**config.mk**
```make
export PLATFORM = asap7
export DESIGN_NAME = morse_char_decode_fifo_flat
export DESIGN_NICKNAME = d
export VERILOG_FILES = /design/src/rtl/morse_char_decode_fifo_if.sv /design/src/rtl/morse_char_decode_fifo.sv /design/src/flat_wrapper.sv
export SDC_FILE = /design/constraint.sdc
export NUM_CORES = 1
export LEC_CHECK = 0
export ABC_AREA = 1
export BUFFER_PORTS_ARGS = -buffer_cell BUFx2_ASAP7_75t_R
export CAP_MARGIN = 5
export CORE_MARGIN = 1.2
export CORE_UTILIZATION = 30
export CORNER = BC
export DETAILED_ROUTE_END_ITERATION = 16
export PLACE_DENSITY = 0.52
export SYNTH_ARGS = -nofsm -noshare
export SYNTH_HDL_FRONTEND = slang
export SYNTH_SLANG_ARGS = --single-unit
```
**constraint.sdc**
```tcl
# times in ps, capacitances in fF
create_clock -name clk -period 1030 [get_ports clk]
set_input_delay 309 -clock clk [delete_from_list [all_inputs] [get_ports clk]]
set_output_delay 309 -clock clk [all_outputs]
set_load 0.5 [all_outputs]
```
**src/rtl/morse_char_decode_fifo_if.sv**
```systemverilog
// Character stream from the Morse decoder to the text/UART sink.
//   char_data  : ASCII at FIFO head (show-ahead)
//   char_valid : FIFO holds at least one character
//   char_ready : sink accepts char_data this cycle
// master = decoder side, slave = sink side.
interface morse_char_decode_fifo_if;
  logic [7:0] char_data;
  logic       char_valid;
  logic       char_ready;

  modport master (output char_data, output char_valid, input char_ready);
  modport slave  (input char_data, input char_valid, output char_ready);
endinterface

```
**src/rtl/morse_char_decode_fifo.sv**
```systemverilog
// Decodes each captured Morse element pattern to ASCII and queues it, plus a
// trailing space on word gaps, in a FIFO drained over valid/ready.
// Ports:
//   clk, rst                 clock, asynchronous active-high reset
//   ce                       clock enable, freezes all state when low
//   clear                    synchronous flush of FIFO, pending space, overflow
//   cap_ceo/len/dd/error/word  capture strobe and captured character
//   char_if (master)         char_data / char_valid / char_ready stream
//   level                    FIFO occupancy 0..FIFO_DEPTH
//   overflow                 sticky dropped-push flag
module morse_char_decode_fifo #(
  parameter int unsigned LEN_W      = 3,
  parameter int unsigned MAX_LEN    = 6,
  parameter int unsigned FIFO_DEPTH = 8,
  parameter int unsigned CNT_W      = 4
) (
  input  logic                    clk,
  input  logic                    rst,
  input  logic                    ce,
  input  logic                    clear,
  input  logic                    cap_ceo,
  input  logic [LEN_W-1:0]        cap_len,
  input  logic [MAX_LEN-1:0]      cap_dd,
  input  logic                    cap_error,
  input  logic                    cap_word,
  morse_char_decode_fifo_if.master char_if,
  output logic [CNT_W-1:0]        level,
  output logic                    overflow
);

  localparam int unsigned AW = $clog2(FIFO_DEPTH);
  localparam logic [7:0]  ASCII_SPACE = 8'h20;
  localparam logic [7:0]  ASCII_QMARK = 8'h3F;

  typedef enum logic {IDLE, SPACE} state_t;

  state_t         state;
  logic [7:0]     mem [FIFO_DEPTH];
  logic [AW-1:0]  rd_ptr;
  logic [AW-1:0]  wr_ptr;

  logic [5:0]     pat;
  logic [8:0]     key;
  logic [7:0]     decoded;
  logic           push;
  logic [7:0]     push_data;
  logic           drop;
  logic           full;
  logic           pop;
  logic           push_ok;

  // Element pattern with bits at or above len forced to zero, keyed by length.
  always_comb begin
    pat = '0;
    for (int i = 0; i < 6; i++) begin
      pat[i] = (LEN_W'(i) < cap_len) ? cap_dd[i] : 1'b0;
    end
    key = {3'(cap_len), pat};
  end

  // Pattern to ASCII; anything unrecognised becomes '?'.
  always_comb begin
    decoded = ASCII_QMARK;
    if (!cap_error && (cap_len <= LEN_W'(6))) begin
      case (key)
        {3'd2, 6'b000001}: decoded = 8'h41; // A
        {3'd4, 6'b001000}: decoded = 8'h42; // B
        {3'd4, 6'b001010}: decoded = 8'h43; // C
        {3'd3, 6'b000100}: decoded = 8'h44; // D
        {3'd1, 6'b000000}: decoded = 8'h45; // E
        {3'd4, 6'b000010}: decoded = 8'h46; // F
        {3'd3, 6'b000110}: decoded = 8'h47; // G
        {3'd4, 6'b000000}: decoded = 8'h48; // H
        {3'd2, 6'b000000}: decoded = 8'h49; // I
        {3'd4, 6'b000111}: decoded = 8'h4A; // J
        {3'd3, 6'b000101}: decoded = 8'h4B; // K
        {3'd4, 6'b000100}: decoded = 8'h4C; // L
        {3'd2, 6'b000011}: decoded = 8'h4D; // M
        {3'd2, 6'b000010}: decoded = 8'h4E; // N
        {3'd3, 6'b000111}: decoded = 8'h4F; // O
        {3'd4, 6'b000110}: decoded = 8'h50; // P
        {3'd4, 6'b001101}: decoded = 8'h51; // Q
        {3'd3, 6'b000010}: decoded = 8'h52; // R
        {3'd3, 6'b000000}: decoded = 8'h53; // S
        {3'd1, 6'b000001}: decoded = 8'h54; // T
        {3'd3, 6'b000001}: decoded = 8'h55; // U
        {3'd4, 6'b000001}: decoded = 8'h56; // V
        {3'd3, 6'b000011}: decoded = 8'h57; // W
        {3'd4, 6'b001001}: decoded = 8'h58; // X
        {3'd4, 6'b001011}: decoded = 8'h59; // Y
        {3'd4, 6'b001100}: decoded = 8'h5A; // Z
        {3'd5, 6'b011111}: decoded = 8'h30; // 0
        {3'd5, 6'b001111}: decoded = 8'h31; // 1
        {3'd5, 6'b000111}: decoded = 8'h32; // 2
        {3'd5, 6'b000011}: decoded = 8'h33; // 3
        {3'd5, 6'b000001}: decoded = 8'h34; // 4
        {3'd5, 6'b000000}: decoded = 8'h35; // 5
        {3'd5, 6'b010000}: decoded = 8'h36; // 6
        {3'd5, 6'b011000}: decoded = 8'h37; // 7
        {3'd5, 6'b011100}: decoded = 8'h38; // 8
        {3'd5, 6'b011110}: decoded = 8'h39; // 9
        {3'd6, 6'b010101}: decoded = 8'h2E; // .
        {3'd6, 6'b110011}: decoded = 8'h2C; // ,
        {3'd6, 6'b001100}: decoded = 8'h3F; // ?
        {3'd5, 6'b010010}: decoded = 8'h2F; // /
        {3'd5, 6'b010001}: decoded = 8'h3D; // =
        default:           decoded = ASCII_QMARK;
      endcase
    end
  end

  // Push request: a character, a direct space, or the deferred space after a word.
  always_comb begin
    push      = 1'b0;
    push_data = '0;
    drop      = 1'b0;
    case (state)
      IDLE: begin
        if (cap_ceo) begin
          if (cap_len != '0) begin
            push      = 1'b1;
            push_data = decoded;
          end else if (cap_word) begin
            push      = 1'b1;
            push_data = ASCII_SPACE;
          end
        end
      end
      SPACE: begin
        push      = 1'b1;
        push_data = ASCII_SPACE;
        drop      = cap_ceo;
      end
      default: ;
    endcase
  end

  assign full    = (level == CNT_W'(FIFO_DEPTH));
  assign pop     = char_if.char_valid && char_if.char_ready;
  // A full FIFO still accepts a push when the head leaves on the same edge.
  assign push_ok = push && (!full || pop);

  assign char_if.char_data  = mem[rd_ptr];
  assign char_if.char_valid = (level != '0);

  always_ff @(posedge clk or posedge rst) begin
    if (rst) begin
      state    <= IDLE;
      rd_ptr   <= '0;
      wr_ptr   <= '0;
      level    <= '0;
      overflow <= 1'b0;
      for (int i = 0; i < FIFO_DEPTH; i++) mem[i] <= '0;
    end else if (ce) begin
      if (clear) begin
        state    <= IDLE;
        rd_ptr   <= '0;
        wr_ptr   <= '0;
        level    <= '0;
        overflow <= 1'b0;
      end else begin
        case (state)
          IDLE:    state <= (cap_ceo && cap_word && (cap_len != '0)) ? SPACE : IDLE;
          SPACE:   state <= IDLE;
          default: state <= IDLE;
        endcase
        if (push_ok) begin
          mem[wr_ptr] <= push_data;
          wr_ptr      <= wr_ptr + AW'(1);
        end
        if (pop) rd_ptr <= rd_ptr + AW'(1);
        if (push_ok && !pop)      level <= level + CNT_W'(1);
        else if (!push_ok && pop) level <= level - CNT_W'(1);
        if (drop || (push && !push_ok)) overflow <= 1'b1;
      end
    end
  end

endmodule

```
**src/flat_wrapper.sv**
```systemverilog
// flat-port wrapper written by rule: the top's interface ports become plain ports
module morse_char_decode_fifo_flat 
#(
  parameter int unsigned LEN_W      = 3,
  parameter int unsigned MAX_LEN    = 6,
  parameter int unsigned FIFO_DEPTH = 8,
  parameter int unsigned CNT_W      = 4
)
  (clk, rst, ce, clear, cap_ceo, cap_len, cap_dd, cap_error, cap_word, level, overflow, char_if_char_data, char_if_char_valid, char_if_char_ready);
  morse_char_decode_fifo_if char_if_i ();
  input  logic clk;
  input  logic rst;
  input  logic ce;
  input  logic clear;
  input  logic cap_ceo;
  input  logic [LEN_W-1:0] cap_len;
  input  logic [MAX_LEN-1:0] cap_dd;
  input  logic cap_error;
  input  logic cap_word;
  output logic [CNT_W-1:0] level;
  output logic overflow;
  output wire logic [$bits(char_if_i.char_data)-1:0] char_if_char_data;
  output wire logic [$bits(char_if_i.char_valid)-1:0] char_if_char_valid;
  input wire logic [$bits(char_if_i.char_ready)-1:0] char_if_char_ready;
  assign char_if_char_data = char_if_i.char_data;
  assign char_if_char_valid = char_if_i.char_valid;
  assign char_if_i.char_ready = char_if_char_ready;
  morse_char_decode_fifo #(.LEN_W(LEN_W), .MAX_LEN(MAX_LEN), .FIFO_DEPTH(FIFO_DEPTH), .CNT_W(CNT_W)) u_core (.clk(clk), .rst(rst), .ce(ce), .clear(clear), .cap_ceo(cap_ceo), .cap_len(cap_len), .cap_dd(cap_dd), .cap_error(cap_error), .cap_word(cap_word), .char_if(char_if_i), .level(level), .overflow(overflow));
endmodule
```
; ---- Word-level counts from Yosys, hierarchy flattened
; Index checks and enable logic that the tools add are counted.
[totals]
regBits = 76
output_inout_bits = 14
wordCells = 133
[classes]
addsub = 4
n_lt_le_gt_ge = 10
eq_ne = 41
n_mux = 35
bitwise = 4
n_reduce_logical = 26
[ops]
columns = op, n
row1 = 7-bit case mux with 40 select lines, 1
row2 = 9-bit equality test (second input constant), 26
row3 = 9-bit by 8-bit equality test with 1-bit output (second input constant), 12
row4 = 64-bit bitwise mux, 1
row5 = 8-bit two-way mux, 6
row6 = 8-bit binary-select mux with 3-bit select, 1
row7 = 8-bit demux with 3-bit select, 1
row8 = 9-bit by 7-bit equality test with 1-bit output (second input constant), 2
row9 = 8-bit case mux with 2 select lines, 1
row10 = 1-bit two-way mux, 14
row11 = 3-bit two-way mux, 4
row12 = 4-bit two-way mux, 3
row13 = 1-bit logical AND, 9
row14 = 4-bit >= comparator (second input constant), 2
row15 = 3-bit inverter with 4-bit output, 2
row16 = 2-bit AND reduction, 4
row17 = 3-bit by 1-bit adder with 3-bit output (second input constant), 2
row18 = 1-bit by 3-bit < comparator with 1-bit output (first input constant), 2
row19 = 2-bit by 3-bit < comparator with 1-bit output (first input constant), 2
row20 = 3-bit < comparator (first input constant), 2
row21 = 6-bit two-way mux, 1
row22 = 2-bit nonzero test, 3
row23 = 3-bit nonzero test, 2
row24 = 4-bit by 1-bit adder with 4-bit output (second input constant), 1
row25 = other kinds (10), 16

; ---- Longest topological paths before layout
; Gate-level depths: netlist of run 1.
[depth]
ltp_word = 10
mapped_depth = 15
mapped_depth_nobuf = 14

; ---- Worst setup path after synthesis of run 1
; Ideal clock, no wire load.
[synth_timing]
path_type = input to register
from = input cap_len[0]
to = register u_core.level[3]
setup_time_ps = 14.8
arrival_ps = 555.0
setup_slack_ps = 460.2
stages = 15
n_path_buf = 2
cell_sequence = BUFx3 NOR2x1 BUFx4f NAND2x1 OAI21x1 AND2x2 NOR2x1 NAND2x1 FAx1 INVx1 FAx1 XOR2x2 AOI21x1 OA21x2 AO21x1
[synth_via]
elab_chain_len = 9
elab_cells_between_ends = 12
classes_between = mux (5) / reduce/logical (7)
[synth_rtl]
columns = element, line_no
row1 = "start, declared", flat_wrapper.sv:16  ; input logic [LEN_W-1:0] cap_len;
row2 = 3-bit nonzero test (*), morse_char_decode_fifo.sv:120  ; if (cap_len != '0) begin
row3 = 1-bit two-way mux (*), morse_char_decode_fifo.sv:120
row4 = 1-bit two-way mux (*), morse_char_decode_fifo.sv:119  ; if (cap_ceo) begin
row5 = 1-bit case mux with 2 select lines (*), morse_char_decode_fifo.sv:117  ; case (state)
row6 = 1-bit logical AND (*), morse_char_decode_fifo.sv:141  ; assign push_ok = push && (!full || pop);
row7 = 1-bit logical NOT, morse_char_decode_fifo.sv:173  ; else if (!push_ok && pop) level <= level - CNT_W'(1);
row8 = 1-bit logical AND, morse_char_decode_fifo.sv:173
row9 = 3-bit nonzero test (no line), n/a
row10 = 2-bit AND reduction (no line), n/a
row11 = "end signal, assigned", morse_char_decode_fifo.sv:172  ; if (push_ok && !pop) level <= level + CNT_W'(1);
row12 = "end signal, assigned", morse_char_decode_fifo.sv:173
row13 = "end, declared", morse_char_decode_fifo.sv:27  ; output logic [CNT_W-1:0] level,
; Every way passes the cells marked *; elsewhere a longest branch is shown, timed or not.
; A chain may end at the register's enable or synchronous reset.

; ---- Final worst setup path of run 1
[layout_timing]
from = register u_core.rd_ptr[0]
to = output char_if_char_data[2]
[layout_via]
elab_chain_len = 4
[layout_rtl]
columns = element, line_no
row1 = "start, declared", morse_char_decode_fifo.sv:39  ; logic [AW-1:0] rd_ptr;
row2 = "start signal, assigned", morse_char_decode_fifo.sv:171  ; if (pop) rd_ptr <= rd_ptr + AW'(1);
row3 = 3-bit inverter with 4-bit output (not written as such), morse_char_decode_fifo.sv:143  ; assign char_if.char_data = mem[rd_ptr];
row4 = 8-bit binary-select mux with 3-bit select, morse_char_decode_fifo.sv:143
row5 = 8-bit two-way mux (not written as such) (2 in a row), morse_char_decode_fifo.sv:143
row6 = "end, declared", flat_wrapper.sv:22  ; output wire logic [$bits(char_if_i.char_data)-1:0] char_if_char_data;
; Every way passes these cells. The select of a mux whose other input is x is not followed.

==> qor.csv, run 1 <==
metric,value,unit
drive_gt1_share,17.1,%
fp-row-count,56,
vias_per_cell,6.35,
maxCapViolCount,0,
leakage,41.1,nW
async_reset_ff_share,100,%
crit_buf_inv,2,
core,232,sq um
cts_buffers,9,
slowest_stage,DFFASRHQNx1,
synthTopCellsByArea,"DFFASRHQNx1, AO21x1, AOI21x1",
period_share,64.6,%
die_y,17.8,um
ant_nets,0,
yosys.area.top_type,DFFASRHQNx1,
seq_area,25.8,sq um
cts_resized,0,
synth-seq-cells,68,
grt_max_degree,69,
grt_pass1_wl,2370,um
drtIter0Drc,76,
synth_most_common_cell,AO21x1,
final.setup.tns,0,ps
power_density,4780,nW/um^2
multi_input_area,39.1,sq um
synth_top_area_share,36.3,%
wirelength,1460,um
hold_viol_final,0,
fmax,1.50,GHz
power.total,0.379,mW
crit_type,flip-flop to output port,
synth_cell_types,35,
overflow,0,
io_pins,31,
layout_min_cycle_time,665,ps
detail_route.first_pass.iterations,3,
io_buffers,29,
clock_path_buffers,2,
dp_hpwl,1110,um
wire_per_inst,1.90,um
final_area,79.3,sq um
finalWorstSetupSlack,365,ps
crit_path_max_incr_delay,107,ps
final_util,34.2,%
clk_latency,47,ps
fin_worst_skew,2.42,ps
area_delta_synth_final,11.5,%
cts_tree,built,
postSynthAreaPerCell,0.125,sq um
crit_fanout,31,
grt_pass1_vias,4566,
yosys_warnings,1,
fill_cells,1153,
vias,4894,
htreeDepth,3,
start_util,30.7,%
root_buffer,BUFx4,
postCtsHoldBufs,0,
syn-cell-area,71.1,sq um
slew_headroom,21.4,%
dieArea,317,sq um
pre_cts_ws,414,ps
worst_pin_slew,252,ps
placedInstanceArea,77.4,sq um
cts_sinks,68,
crit_path_start_kind,flip-flop,
synth_ff_type,DFFASRHQNx1,
setup_viol,0,
vdd_drop_max,0.00131,V
antenna_cells,0,
rsz0062_at_grt,false,
critical_path_arrival,356,ps
syn_inst,570,
end_kind,output port,
cp_cell_sequence,INVx1 > AO21x1 > AO21x1 > AO21x1 > NAND2x1 > BUFx2,
drv_slew,0,
route.detailed.drc,0,
ys_seq_area_share,36.3,%
routabilityCongestion,0.560,
crit_required,721,ps
track_usage,5.74,%
clk_transition_reported_paths,16,ps
synth_commonest_cells,"AO21x1, INVx1, DFFASRHQNx1, NOR2x1, AOI21x1",
hp-class,flip-flop to flip-flop,
fp.dieW,17.8,um
post-cts-setup-buffers,0,
critPathTopFamily,buffers and inverters,
status,"finished, final reports clean",
nets,673,
cpMostUsedCell,AO21x1,
## area by class of cell
| type | count | share of cell area, % |
|---|---|---|
| Multi-Input combinational cell | 386 | 49.4 |
| Clock buffer | 14 | 2.15 |
| Timing Repair Buffer | 29 | 2.67 |
| Tie cell | 69 | 3.81 |
| Inverter | 91 | 5.17 |
| Sequential cell | 68 | 32.5 |
| Tap cell | 112 | 4.12 |
| Clock inverter | 2 | 0.221 |
## final timing paths
path                                       start                   end  slack, ps  cells past startpoint
worst min-delay path              u_core.mem[61]        u_core.mem[61]         38                      1
worst max-delay path            u_core.rd_ptr[0]  char_if_char_data[2]        365                      6
worst min register to register    u_core.mem[61]        u_core.mem[61]         38                      1
worst max register to register  u_core.rd_ptr[0]      u_core.rd_ptr[2]        727                      5
min in group asynchronous                    rst       u_core.level[1]        302                      2
max in group asynchronous                    rst        u_core.mem[48]        671                      2
## report_power, final
group	leakage [nW]	switching (mW)	total, mW	internal, mW
clock	1.51	0.0366	0.0784	0.0418
sequential	7.76	0.0230	0.137	0.114
combinational	31.8	0.0859	0.163	0.0773
total	41.1	0.146	0.379	0.233
## placed cells by master (no fill, tap or decap), drive strengths merged, types with 2 or more instances in the layout
master     count
FA             2
OA211          2
AND4           2
DFFASRHQN     68
NAND3          5
AND3          26
OAI21         29
TIEHI         68
NOR3           7
AOI21         52
BUF           43
NAND2         49
INV           93
AO21          90
OA21           3
OR4            4
NOR2          72
OAI22          2
AND2          38
## metal layers
metal  global-route usage [%]  vias to the layer above  wire length (um)
M1                          -                     1929                 -
M6                          0                        0                 0
M5                       1.11                        0                18
M3                       10.9                      197               702
M4                       1.58                       14                95
M2                       14.4                     2754               648
M7                          0                        -                 0
## state kept, by name, indices dropped and copies added (netlist names)
name / flops
u_core.level: 4
u_core.overflow: 1
u_core.state: 1
u_core.rd_ptr: 3
u_core.mem: 56
u_core.wr_ptr: 3
## kinds of logic after synthesis
group	after synthesis	share of synthesized area, %
compound gates	180	25.9
simple gates	203	28.3
other cells	2	0.123
buf+inv	114	8.59
fa+ha+maj	2	0.574
xor+xnor	1	0.226
flops	68	36.3
## per-stage QoR
| stage | cells | hold slack, ps |
|---|---|---|
| floorplan | 637 | 36.2 |
| global placement | 755 | 37.8 |
| detailed placement | 755 | 38.2 |
| CTS | 771 | 38.4 |
| global route | 771 | 39.1 |
| finish | 771 | 37.8 |
No activity file was read; power rests on OpenSTA's default activity.
==> run 2: changes to the inputs <==
clock period = 628 ps   (was 1030 ps; I/O delays follow)
==> qor.csv, run 2 (same netlist as run 1, synthesis figures left out) <==
metric,value,unit,change
io_pins,31,,unchanged
reg2reg_depth,11,,was 5
r2r-end,u_core.level[3],,was u_core.rd_ptr[2]
cpMostUsedCell,AO21x1,,unchanged
drive_gt1_share,17.3,%,was 17.1%
final_common_cell,AO21x1,,unchanged
leakage,41.3,nW,was 41.1 nW
regMostFlops,u_core.mem,,unchanged
clk_transition_reported_paths,16,ps,about the same
grt_max_degree,69,,unchanged
placedInstanceArea,77.5,sq um,was 77.4 sq um
clk_latency,47,ps,about the same
htreeDepth,3,,unchanged
nets,674,,was 673
largest_register_ffs,56,,unchanged
vias,4934,,"was 4,894"
final.setup.tns,0,ps,unchanged
vdd_drop_max,0.00197,V,was 0.00131 V
endpoint,char_if_char_data[2],,unchanged
final_area,79.5,sq um,was 79.3 sq um
route.detailed.drc,0,,unchanged
status,"finished, final reports clean",,unchanged
dp_hpwl,1080,um,was 1110 um
startpoint,u_core.rd_ptr[0],,unchanged
cp_cell_sequence,BUFx3 > INVx1 > AO21x1 > AO21x1 > AO21x1 > NAND2x1 > BUFx2,,was INVx1 > AO21x1 > AO21x1 > AO21x1 > NAND2x1 > BUFx2
critPathTopFamily,buffers and inverters,,unchanged
fp-row-count,56,,unchanged
period_share,79.6,%,
hold_ws,38.0,ps,was 37.8 ps
slowest_stage,INVx1,,was DFFASRHQNx1
fin_worst_skew,2.23,ps,was 2.42 ps
drv_slew,0,,unchanged
grt_pass1_vias,4724,,"was 4,566"
layout_min_cycle_time,500,ps,
cts_tree,built,,unchanged
crit_path_start_kind,flip-flop,,unchanged
drtIter0Drc,96,,was 76
die_y,17.8,um,unchanged
dp_cells,756,,was 755
crit_fanout,31,,unchanged
io_buffers,29,,unchanged
fmax,2.00,GHz,
power_density,7960,nW/um^2,was 4780 nW/um^2
area_delta_synth_final,11.8,%,was 11.5%
cts_resized,0,,unchanged
end_kind,output port,,unchanged
r2r_setup_slack,351,ps,was 727 ps
ant_nets,0,,unchanged
postCtsHoldBufs,0,,unchanged
finalWorstSetupSlack,128,ps,was 365 ps
crit_required,440,ps,was 721 ps
overflow,0,,unchanged
root_buffer,BUFx4,,unchanged
core,232,sq um,unchanged
setup_viol,0,,unchanged
detail_route.first_pass.iterations,3,,unchanged
start_util,30.7,%,unchanged
maxCapViolCount,0,,unchanged
cts_buffers,9,,unchanged
track_usage,5.95,%,was 5.74%
wirelength,1490,um,was 1460 um
routabilityCongestion,0.559,,was 0.560
critical_path_arrival,312,ps,was 356 ps
pre_cts_ws,140,ps,was 414 ps
vias_per_cell,6.39,,was 6.35
dieArea,317,sq um,unchanged
post-cts-setup-buffers,0,,unchanged
cp_num_cells,7,,was 6
antenna_cells,0,,unchanged
final_util,34.3,%,was 34.2%
wire_per_inst,1.93,um,was 1.90 um
worst_pin_slew,267,ps,was 252 ps
layout_common_cells,"AO21x1, INVx1, DFFASRHQNx1, TIEHIx1, NOR2x1",,unchanged
hp-class,flip-flop to flip-flop,,unchanged
grt_pass1_wl,2460,um,was 2370 um
slew_headroom,16.6,%,was 21.4%
stdcell_count,772,,was 771
r2r-start,u_core.level[0],,was u_core.rd_ptr[0]
crit_path_max_incr_delay,82,ps,was 107 ps
crit_buf_inv,3,,was 2
crit_type,flip-flop to output port,,unchanged
rsz0062_at_grt,false,,unchanged
power.total,0.633,mW,was 0.379 mW
reg_top3,"u_core.mem x56, u_core.level x4",,unchanged
cts_sinks,68,,unchanged
clock_path_buffers,2,,unchanged
hold_viol_final,0,,unchanged
fp.dieW,17.8,um,unchanged
[run 2: final cells by class]
cell class / instances / area, sq um
fillers: 1179 / 152
tie cells: 69 / 3.02
clock inverters: 2 / 0.146
flip-flops and latches: 68 / 25.8
inverters: 91 / 4.10
repair buffers: 30 / 2.20
clock buffers: 14 / 1.87
multi-input cells: 386 / 39.1
well taps: 112 / 3.27
[run 2: how the worst min path moves through the flow]
| stage | startpoint | end | slack, ps | cells after the start |
|---|---|---|---|---|
| CTS | u_core.mem[61] | u_core.mem[61] | 38 | 1 |
| floorplan | u_core.mem[61] | u_core.mem[61] | 36 | 1 |
| finish | u_core.mem[61] | u_core.mem[61] | 38 | 1 |
| global placement | u_core.mem[5] | u_core.mem[5] | 37 | 1 |
| detailed placement | u_core.mem[61] | u_core.mem[61] | 38 | 1 |
| global route | u_core.mem[61] | u_core.mem[61] | 39 | 1 |
[run 2: layer usage]
metal	part of all wire (%)	routed length [um]	vias up	global-route usage [%]
M6	0	0	0	0
M7	0	0	-	0
M1	-	-	1931	-
M5	1.1	16	0	0.996
M2	44	653	2800	14.8
M4	6.1	91	17	1.77
M3	49	729	186	11.5
[run 2: power breakdown]
part	internal [mW]	switching [mW]
sequential	0.188	0.0300
combinational	0.128	0.151
clock	0.0768	0.0599
total	0.392	0.241
